File: src/rtl/fifo_rd_stream_if.sv
// Interface bundle for fifo_rd_stream: the FIFO read port and the downstream
// valid/ready stream. The master modport is the consumer block's view.
interface fifo_rd_stream_if #(
  parameter int unsigned DATA_W = 8
);
  // FIFO read side
  logic              o_rden;
  logic [DATA_W-1:0] i_rddata;
  logic              i_empty;
  // Downstream stream side
  logic              o_valid;
  logic [DATA_W-1:0] o_data;
  logic              i_ready;

  modport master (
    output o_rden,
    input  i_rddata,
    input  i_empty,
    output o_valid,
    output o_data,
    input  i_ready
  );

  modport slave (
    input  o_rden,
    output i_rddata,
    output i_empty,
    input  o_valid,
    input  o_data,
    output i_ready
  );
endinterface

File: src/rtl/fifo_rd_stream.sv
// Read-side consumer for a synchronous FIFO with 1-cycle read latency.
// Words are pulled into a 2-entry skid buffer and presented as a valid/ready
// stream; a wrapping counter tracks words accepted downstream.
module fifo_rd_stream #(
  parameter int unsigned DATA_W = 8,
  parameter int unsigned CNT_W  = 16
) (
  input  logic                clk,
  input  logic                rst,
  input  logic                i_en,
  fifo_rd_stream_if.master    bus,
  output logic                o_busy,
  output logic [CNT_W-1:0]    o_count
);

  logic [1:0]        buf_cnt_q, buf_cnt_d;
  logic              inflight_q, inflight_d;
  logic [DATA_W-1:0] head_q, head_d;
  logic [DATA_W-1:0] tail_q, tail_d;
  logic [CNT_W-1:0]  count_q, count_d;
  logic              pop;
  logic              rden;
  logic [2:0]        occ;

  // Read-enable decision: never let buffered + in-flight words exceed two
  always_comb begin
    pop  = (buf_cnt_q != 2'd0) & bus.i_ready;
    occ  = {1'b0, buf_cnt_q} + {2'b00, inflight_q};
    // occ - pop < 2, rearranged to avoid underflow
    rden = ~rst & i_en & ~bus.i_empty & (occ < (3'd2 + {2'b00, pop}));
  end

  // Skid-buffer next state: capture returning read data, advance head on pop
  always_comb begin
    buf_cnt_d  = buf_cnt_q;
    head_d     = head_q;
    tail_d     = tail_q;
    inflight_d = rden;
    count_d    = count_q + {{(CNT_W-1){1'b0}}, pop};
    case ({inflight_q, pop})
      2'b01: begin
        head_d    = tail_q;
        buf_cnt_d = buf_cnt_q - 2'd1;
      end
      2'b10: begin
        if (buf_cnt_q == 2'd0) head_d = bus.i_rddata;
        else                   tail_d = bus.i_rddata;
        buf_cnt_d = buf_cnt_q + 2'd1;
      end
      2'b11: begin
        // Occupancy unchanged; the new word lands behind whatever remains
        if (buf_cnt_q == 2'd1) begin
          head_d = bus.i_rddata;
        end else begin
          head_d = tail_q;
          tail_d = bus.i_rddata;
        end
      end
      default: ;
    endcase
  end

  // State registers with asynchronous reset
  always_ff @(posedge clk or posedge rst) begin
    if (rst) begin
      buf_cnt_q  <= 2'd0;
      inflight_q <= 1'b0;
      head_q     <= '0;
      tail_q     <= '0;
      count_q    <= '0;
    end else begin
      buf_cnt_q  <= buf_cnt_d;
      inflight_q <= inflight_d;
      head_q     <= head_d;
      tail_q     <= tail_d;
      count_q    <= count_d;
    end
  end

  // Outputs are direct functions of registered state (plus the read enable)
  always_comb begin
    bus.o_rden  = rden;
    bus.o_valid = (buf_cnt_q != 2'd0);
    bus.o_data  = head_q;
    o_busy      = (buf_cnt_q != 2'd0) | inflight_q;
    o_count     = count_q;
  end

endmodule

File: src/flat_wrapper.sv
// flat-port wrapper written by rule: the top's interface ports become plain ports
module fifo_rd_stream_flat 
#(
  parameter int unsigned DATA_W = 8,
  parameter int unsigned CNT_W  = 16
)
  (clk, rst, i_en, o_busy, o_count, bus_o_rden, bus_i_rddata, bus_i_empty, bus_o_valid, bus_o_data, bus_i_ready);
  fifo_rd_stream_if #(.DATA_W(DATA_W)) bus_i ();
  input  logic clk;
  input  logic rst;
  input  logic i_en;
  output logic o_busy;
  output logic [CNT_W-1:0] o_count;
  output wire logic [$bits(bus_i.o_rden)-1:0] bus_o_rden;
  input wire logic [$bits(bus_i.i_rddata)-1:0] bus_i_rddata;
  input wire logic [$bits(bus_i.i_empty)-1:0] bus_i_empty;
  output wire logic [$bits(bus_i.o_valid)-1:0] bus_o_valid;
  output wire logic [$bits(bus_i.o_data)-1:0] bus_o_data;
  input wire logic [$bits(bus_i.i_ready)-1:0] bus_i_ready;
  assign bus_o_rden = bus_i.o_rden;
  assign bus_i.i_rddata = bus_i_rddata;
  assign bus_i.i_empty = bus_i_empty;
  assign bus_o_valid = bus_i.o_valid;
  assign bus_o_data = bus_i.o_data;
  assign bus_i.i_ready = bus_i_ready;
  fifo_rd_stream #(.DATA_W(DATA_W), .CNT_W(CNT_W)) u_core (.clk(clk), .rst(rst), .i_en(i_en), .bus(bus_i), .o_busy(o_busy), .o_count(o_count));
endmodule
File: config.mk
export PLATFORM = ihp-sg13g2
export DESIGN_NAME = fifo_rd_stream_flat
export DESIGN_NICKNAME = d
export VERILOG_FILES = /design/src/rtl/fifo_rd_stream_if.sv /design/src/rtl/fifo_rd_stream.sv /design/src/flat_wrapper.sv
export SDC_FILE = /design/constraint.sdc
export NUM_CORES = 1
export LEC_CHECK = 0
export BUFFER_PORTS_ARGS = -buffer_cell sg13g2_buf_2
export CAP_MARGIN = 20
export CORE_UTILIZATION = 40
export CTS_CLUSTER_SIZE = 4
export DETAILED_ROUTE_END_ITERATION = 10
export GPL_ROUTABILITY_DRIVEN = 0
export HOLD_SLACK_MARGIN = 0.02
export PLACE_DENSITY = 0.63
export RECOVER_POWER = 25
export SKIP_LAST_GASP = 1
export SLEW_MARGIN = 25
export SYNTH_ARGS = -nofsm -noshare
export SYNTH_HDL_FRONTEND = slang
export SYNTH_SLANG_ARGS = --single-unit
File: constraint.sdc
create_clock -name clk -period 1.45 [get_ports clk]
set_input_delay 0.0725 -clock clk [delete_from_list [all_inputs] [get_ports clk]]
set_output_delay 0.0725 -clock clk [all_outputs]
set_load 0.01 [all_outputs]
==> results of run 1 <==
==> registers in the layout (all words and copies together), names as in the netlist <==
register           flops
u_core.bus.o_data      8
u_core.buf_cnt_q       2
u_core.inflight_q      1
u_core.o_count        16
u_core.tail_q          8
==> cell families (layout without fill, tap and decap cells) <==
kind of cell / Yosys count / in the layout / share of synthesized area
AO/OA/AOI/OAI: 6 / 6 / 0.0196
XOR/XNOR: 17 / 17 / 0.0887
buffers and inverters: 11 / 73 / 0.0228
flip-flops: 35 / 35 / 0.616
multiplexers: 24 / 24 / 0.157
AND/OR/NAND/NOR: 28 / 28 / 0.0959
==> where the power goes <==
| part | switching, uW | internal [uW] | total [uW] |
|---|---|---|---|
| clock network | 229 | 237 | 466 |
| logic | 188 | 272 | 460 |
| registers | 106 | 1660 | 1770 |
| total | 522 | 2170 | 2700 |
==> stage by stage <==
step / worst slack [ps] / total power [uW]
3_5_place_dp: 270 / 2250
6_report: 258 / 2700
2_1_floorplan: 320 / 2030
5_1_grt: 151 / 2820
3_3_place_gp: 330 / 2240
4_1_cts: 251 / 2720
==> final cells by class <==
type                            count  area (um2)  share of cell area
Clock buffer                        9         131              0.0387
Multi-Input combinational cell     75        1000               0.297
Sequential cell                    35        1710               0.508
Timing Repair Buffer               50         450               0.133
Clock inverter                      5        27.2             0.00806
Inverter                            9        49.0              0.0145
==> per-layer routing <==
layer   up-vias  share of wire
Metal3        2           0.46
Metal4        0         0.0018
Metal1      567              -
Metal5        -              0
Metal2      444           0.54
==> critical path, cell delays in order, from the launching register on <==
cell      delay, ps
dfrbpq_1        250
o21ai_1         140
nor4_2          190
buf_1           200
nand4_1         170
xnor2_1         120
==> worst min-delay path by stage <==
| stage | start | to | slack, ps |
|---|---|---|---|
| 2_1_floorplan | bus_i_empty | u_core.inflight_q | 160 |
| 3_3_place_gp | bus_i_empty | u_core.inflight_q | 200 |
| 3_5_place_dp | bus_i_empty | u_core.inflight_q | 210 |
| 4_1_cts | bus_i_rddata[1] | u_core.tail_q[1] | 40 |
| 5_1_grt | bus_i_rddata[2] | u_core.tail_q[2] | 30 |
| 6_report | bus_i_rddata[3] | u_core.tail_q[3] | 50 |
==> timing repair <==
item / 4_1_cts / 5_1_grt
resized for setup: 0 / 0
hold buffers: 2 / 0
hold endpoints to repair: 1 / 0
setup endpoints to repair: 0 / 0
==> Yosys cell counts (all sizes together) <==
| cell type | n | area (um2) |
|---|---|---|
| a21oi | 2 | 18.1 |
| and2 | 1 | 9.07 |
| and4 | 2 | 29.0 |
| buf | 2 | 14.5 |
| dfrbpq | 35 | 1710 |
| inv | 9 | 49.0 |
| mux2 | 24 | 435 |
| nand2 | 8 | 58.1 |
| nand3 | 3 | 27.2 |
| nand4 | 5 | 54.4 |
| nor2 | 4 | 29.0 |
| nor2b | 1 | 9.07 |
| nor3 | 1 | 9.07 |
| nor4 | 2 | 32.7 |
| o21ai | 4 | 36.3 |
| or2 | 1 | 9.07 |
| xnor2 | 15 | 218 |
| xor2 | 2 | 29.0 |
==> flow_summary.yaml, run 1 <==
flow_run:
  drv_cap: 0
route:
  drt-vias-per-instance: 5.54
  wire_per_inst_um: 24.9
  route.detailed.drc: 0
  metal2_length_um: 2470
  dr_total_vias: 1013
  drt_wl_total_um: 4560
  wl_metal3_um: 2080
  drtIter0Drc: 35
  antenna_violating_nets_post_route: 0
  drt_pre_antenna_iters: 4
  metal4_length_um: 8
critical_path:
  rrSetupSlack_ps: 260
  crit_path_end: "u_core.o_count[9]"
  crit_type: "flop to flop"
  critPathCaptureType: "flop"
  worstPathArrival_ps: 1290
  crit-reg2reg-launch: "u_core.buf_cnt_q[1]"
  critPathLaunch: "u_core.buf_cnt_q[1]"
  r2r_end: "u_core.o_count[9]"
  rr_worst_depth: 5
  worstPathRequired_ps: 1550
  worstPathMaxFanout: 8
  crit_path_start_kind: "flop"
place:
  dpl.hpwl_um: 3400
  placement.io_buffers: 39
  dp.cells: 167
  placed_cell_area_um2: 3190
global_routing:
  grt_pass1_wl_um: 7150
  grt_pass1_vias: 1128
  antenna_found_initial: 0
  gr-usage-metal3: 0.0812
  grt.metal4_usage: 0
  grt_max_degree: 9
  gr-total-overflow: 0
  metal2_usage: 0.118
  top_usage_layer: "Metal2"
  track_usage: 0.0486
timing:
  fmax_ghz: 0.839
  hold_slack_ps: 51.5
  hold_viol_final: 0
  rsz0062_at_grt: "no"
  slew_viol_final: 0
  setup_viol: 0
  drv_fanout: 0
  fin_setup_tns_ps: 0
  relSlewSlack: 0.872
  finalCriticalPeriod_ps: 1190
  fin_skew_ps: 5.86
  tightest_slew_ps: 321
  period_share: 0.822
power:
  p_leak_uw: 0.218
  power_density_nw_per_um2: 799
  ir_drop_uv: 4920
yosys:
  ys_seq_elements: 35
  netlist_instances: 121
  synth.net_count: 134
  mappedNetlistArea_um2: 2780
  ys_types: 19
  synth_seq_area_share: 0.616
  synth_area_per_cell_um2: 23.0
  yosysWarnings: 1
cts:
  clockRootBuffer: "buf_4"
  htree_num_levels: 3
  cts_setup_buffers: 0
  cts.sinks: 35
  clkSlewWorstSetupHoldPaths_ps: 40
  cts_made_buffers: 9
  clock_path_buffers: 2
  tritoncts: "done"
  clock_latency_ps: 220
cells_and_area:
  nets: 193
  layout_commonest_cell: "buf_2"
  area_growth_pct: 21.3
  finalInstanceArea_um2: 3370
  final_util: 0.512
  final_cells: 183
  drive_above_1_share: 0.262
  nFillCells: 376
  final_cell_mix: "buf_2, dfrbpq_1, mux2_1, xnor2_1, inv_1"
  diodes: 0
die:
  io_pins: 40
  die_w_um: 118
  row_count: 21
  core_um2: 6590
  tap_cells: 0
  die_h_um: 118
  dieArea_um2: 14000
  start_util: 0.422
min_path:
  hold_class: "primary input to flop"
  holdPathStages: 2
status:
  run_status: "complete, no violations"
Power figures use the tool's default switching activity.
==> run 2: changes to the inputs <==
Clock period 1.45 ns to 1.23 ns, I/O delays scaled along.
==> run 2 against run 1 <==
Compared with the run above:
- total power grew 17%
- non-clock buffer count grew 3
- sequential power grew 18%
- count of clock-buffer cells in the layout is the same
- worst hold slack lost 9.3 ps
- die area is the same
- critical path type unchanged
==> flow_summary.yaml, run 2 (synthesized netlist as in run 1, its figures left out) <==
timing:
  slew_viol_final: 0
  finalCriticalPeriod_ps: 1140
  relSlewSlack: 0.862
  fin_setup_tns_ps: 0
  fmax_ghz: 0.878
  hold_viol_final: 0
  period_share: 0.926
  setup_viol: 0
  drv_fanout: 0
  tightest_slew_ps: 347
  rsz0062_at_grt: "no"
  fin_skew_ps: 2.96
power:
  pwr-share-clk: 0.168
  ir_drop_uv: 6140
  seqPwrFrac: 0.659
  power_density_nw_per_um2: 927
  p_leak_uw: 0.216
  p_comb_frac: 0.173
  intPower_uw: 2560
  power.switching_uw: 602
  netSwitchingFraction: 0.190
route:
  drt_pre_antenna_iters: 4
  route.detailed.drc: 0
  antenna_violating_nets_post_route: 0
  drt_wl_total_um: 4570
  metal2_length_um: 2470
  wl_metal3_um: 2030
  drtIter0Drc: 71
  wire_per_inst_um: 24.6
  drt-vias-per-instance: 5.64
  dr_total_vias: 1049
  metal4_length_um: 72
cts:
  tritoncts: "done"
  cts.sinks: 35
  clock_latency_ps: 210
  clockRootBuffer: "buf_4"
  clock_path_buffers: 2
  clkSlewWorstSetupHoldPaths_ps: 40
  cts_made_buffers: 9
  htree_num_levels: 3
global_routing:
  grt_pass1_vias: 1135
  grt_pass1_wl_um: 7190
  grt.metal4_usage: 0
  top_usage_layer: "Metal2"
  antenna_found_initial: 0
  gr-usage-metal3: 0.0748
  gr-total-overflow: 0
  track_usage: 0.0480
  grt_max_degree: 9
  metal2_usage: 0.123
cells_and_area:
  multi_input_area_um2: 1000
  diodes: 0
  final_cell_mix: "buf_2, dfrbpq_1, mux2_1, xnor2_1, inv_1"
  drive_above_1_share: 0.280
  layout_commonest_cell: "buf_2"
  finalInstanceArea_um2: 3420
  nets: 196
  area_growth_pct: 22.9
  register_area_um2: 1720
  final_util: 0.519
  nFillCells: 375
  largest_reg_flops: 16
critical_path:
  crit_path_start_kind: "flop"
  r2r_end: "u_core.o_count[15]"
  worstPathRequired_ps: 1330
  crit-reg2reg-launch: "u_core.o_count[2]"
  critPathTopFamily: "simple AND/OR/NAND/NOR gates"
  crit_top_cell: "nand4_1"
  rrSetupSlack_ps: 90
  path_cells: "nand4_1 -> nor4_2 -> buf_2 -> buf_8 -> nand4_1 -> xnor2_1"
  critPathCaptureType: "flop"
  crit_type: "flop to flop"
  crit_cells: 6
  cpPeakStageDelay_ps: 220
  cp_slowest_cell: "dfrbpq_1"
  worstPathMaxFanout: 5
  rr_worst_depth: 6
  path_buf_inv: 2
  worstPathArrival_ps: 1240
die:
  dieArea_um2: 14000
  die_w_um: 118
  tap_cells: 0
  core_um2: 6590
  row_count: 21
  start_util: 0.422
  io_pins: 40
  die_h_um: 118
min_path:
  hold_class: "primary input to flop"
  holdCritStartpoint: "bus_i_rddata[1]"
  holdPathStages: 2
  hold_end: "u_core.tail_q[1]"
status:
  run_status: "complete, no violations"
place:
  dpl.hpwl_um: 3540
  placement.io_buffers: 39
  placed_cell_area_um2: 3200
flow_run:
  drv_cap: 0
-- run 2: through the flow --
step | power (uW) | setup WS (ps) | cells | hold slack, ps
3_5_place_dp | 2660 | 97.1 | 168 | 205
4_1_cts | 3210 | 83.9 | 184 | 29.0
3_3_place_gp | 2640 | 160 | 168 | 194
5_1_grt | 3310 | 14.3 | 186 | 24.2
6_report | 3170 | 91.5 | 186 | 42.1
2_1_floorplan | 2400 | 99.7 | 121 | 152
-- run 2: power by group through the flow --
stage | logic [uW] | registers, uW | clock network [uW]
2_1_floorplan | 271 | 2120 | 0
3_3_place_gp | 552 | 2090 | 0
3_5_place_dp | 553 | 2110 | 0
4_1_cts | 562 | 2090 | 553
5_1_grt | 604 | 2110 | 599
6_report | 547 | 2090 | 532
-- run 2: layout make-up --
type / instances / area share
sequential: 35 / 0.502
inverter: 9 / 0.0143
timing repair buffer: 53 / 0.144
multi-input combinational: 75 / 0.294
clock inverter: 5 / 0.00796
clock buffer: 9 / 0.0382
-- run 2: worst max-delay path by stage --
stage                                   start            endpoint
final                       u_core.o_count[2]  u_core.o_count[15]
after global routing      u_core.buf_cnt_q[0]   u_core.o_count[9]
after CTS                   u_core.o_count[2]   u_core.o_count[9]
after detailed placement    u_core.o_count[2]   u_core.o_count[9]
after global placement      u_core.o_count[2]   u_core.o_count[9]
after floorplan           u_core.buf_cnt_q[1]  u_core.o_count[15]
-- run 2: what timing repair did --
item                                   4_1_cts  5_1_grt
resized for setup                            0        1
endpoints found under the hold margin        1        0
setup endpoints to repair                    0        1
hold buffers                                 2        0
setup buffers                                0        2
-- run 2: routing by layer --
| layer | part of all wire | vias up |
|---|---|---|
| Metal4 | 0.016 | 0 |
| Metal3 | 0.44 | 12 |
| Metal5 | 0 | - |
| Metal1 | - | 572 |
| Metal2 | 0.54 | 465 |
==> run 3: changes to the inputs <==
Settings changed: REMOVE_ABC_BUFFERS from default to 1.
==> run 3 against run 2 <==
Compared with the run above:
- cell count increased by 0.54%
- register-to-register slack about the same
- total power increased by 0.48%
- largest power group unchanged
- sequential power about the same
- wire length increased by 2.1%
- combinational power about the same
- maximum frequency decreased by 0.27%
- highest routed layer unchanged
- cell area increased by 0.21%
- core utilization increased by 0.11 points
- global-route usage increased by 0.13 points
- clock skew about the same
- flip-flop and latch count unchanged
- largest cell class unchanged
==> flow_summary.yaml, run 3 (synthesized netlist as in run 1, its figures left out) <==
cts:
  htree_num_levels: 3
  tritoncts: "done"
  cts_resized: 0
  cts.sinks: 35
  clock_latency_ps: 220
  clockRootBuffer: "buf_4"
  clock_path_buffers: 2
  cts_made_buffers: 9
  clkSlewWorstSetupHoldPaths_ps: 40
power:
  power_density_nw_per_um2: 929
  ir_drop_uv: 6550
  p_leak_uw: 0.216
timing:
  period_share: 0.928
  tightest_slew_ps: 349
  rsz0062_at_grt: "no"
  slew_viol_final: 0
  hold_viol_final: 0
  fmax_ghz: 0.876
  relSlewSlack: 0.861
  setup_viol: 0
  drv_fanout: 0
  finalCriticalPeriod_ps: 1140
  fin_setup_tns_ps: 0
  fin_skew_ps: 3.45
place:
  placement.io_buffers: 39
  dpl.hpwl_um: 3500
  dp.cells: 168
status:
  run_status: "complete, no violations"
critical_path:
  worstPathRequired_ps: 1330
  critPathCaptureType: "flop"
  crit_type: "flop to flop"
  worstPathArrival_ps: 1240
  worstPathMaxFanout: 7
  crit_path_start_kind: "flop"
global_routing:
  gr-total-overflow: 0
  grt_pass1_wl_um: 7280
  grt_pass1_vias: 1126
  antenna_found_initial: 0
  grt_max_degree: 9
  track_usage: 0.0493
die:
  tap_cells: 0
  dieArea_um2: 14000
  die_w_um: 118
  io_pins: 40
  start_util: 0.422
  die_h_um: 118
  core_um2: 6590
  row_count: 21
route:
  route.detailed.drc: 0
  dr_total_vias: 1040
  metal4_length_um: 51
  wire_per_inst_um: 25.0
  drt-vias-per-instance: 5.56
  drt_pre_antenna_iters: 4
  antenna_violating_nets_post_route: 0
  drt_wl_total_um: 4670
  wl_metal3_um: 2070
  metal2_length_um: 2540
  drtIter0Drc: 70
flow_run:
  drv_cap: 0
cells_and_area:
  layout_commonest_cell: "buf_2"
  nets: 197
  diodes: 0
  area_growth_pct: 23.2
  largest_reg_flops: 16
  final_cell_mix: "buf_2, dfrbpq_1, mux2_1, xnor2_1, inv_1"
  drive_above_1_share: 0.267
  final_util: 0.520
  final_cells: 187
min_path:
  hold_class: "primary input to flop"
-- run 3: cell type report --
type                            instances  area, um2
Fill cell                             377       3170
Multi-Input combinational cell         75       1000
Inverter                                9       49.0
Timing Repair Buffer                   54        501
Clock inverter                          5       27.2
Clock buffer                            9        131
Sequential cell                        35       1710
-- run 3: per-stage QoR --
stage | hold WS [ps] | worst slack, ps | instance area, um2 | total power, uW
finish | 39.9 | 88.4 | 3430 | 3180
floorplan | 152 | 99.7 | 2770 | 2390
CTS | 27.4 | 93.9 | 3390 | 3210
global placement | 192 | 155 | 3200 | 2640
global route | 21.1 | 1.89 | 3430 | 3340
detailed placement | 197 | 117 | 3200 | 2660
-- run 3: final timing paths --
path                                     start                 end  slack, ps  cells after the start
hold / removal                 bus_i_rddata[5]    u_core.tail_q[5]         40                      2
setup reg to reg           u_core.buf_cnt_q[0]   u_core.inflight_q         90                      4
setup / recovery           u_core.buf_cnt_q[0]   u_core.inflight_q         90                      4
min in group asynchronous                  rst    u_core.tail_q[2]        200                      2
max in group asynchronous                  rst    u_core.tail_q[7]        730                      3
hold reg to reg             u_core.o_count[15]  u_core.o_count[15]        280                      1
-- run 3: report_power, final --
| part | total, uW | internal [uW] | switching [uW] |
|---|---|---|---|
| Sequential | 2090 | 1960 | 129 |
| Clock | 544 | 280 | 264 |
| Combinational | 548 | 325 | 222 |
| Total | 3180 | 2570 | 615 |
-- run 3: repair_timing --
action                                  4_1_cts  5_1_grt
endpoints found under the setup margin        0        1
hold buffers                                  2        2
setup buffers                                 0        1
endpoints found under the hold margin         1        2
-- run 3: worst max-delay path, cell delays in order, from the launching register on --
cell and delay (ps):
dfrbpq_1 230, o21ai_1 110, a21oi_1 100, nor4_1 160
dlygate4sd3_1 430
-- run 3: routing by layer --
layer,up-vias,GRT usage,part of all wire
Metal1,571,-,-
Metal2,461,0.128,0.54
Metal3,8,0.0753,0.44
Metal4,0,0,0.011
Metal5,-,0,0
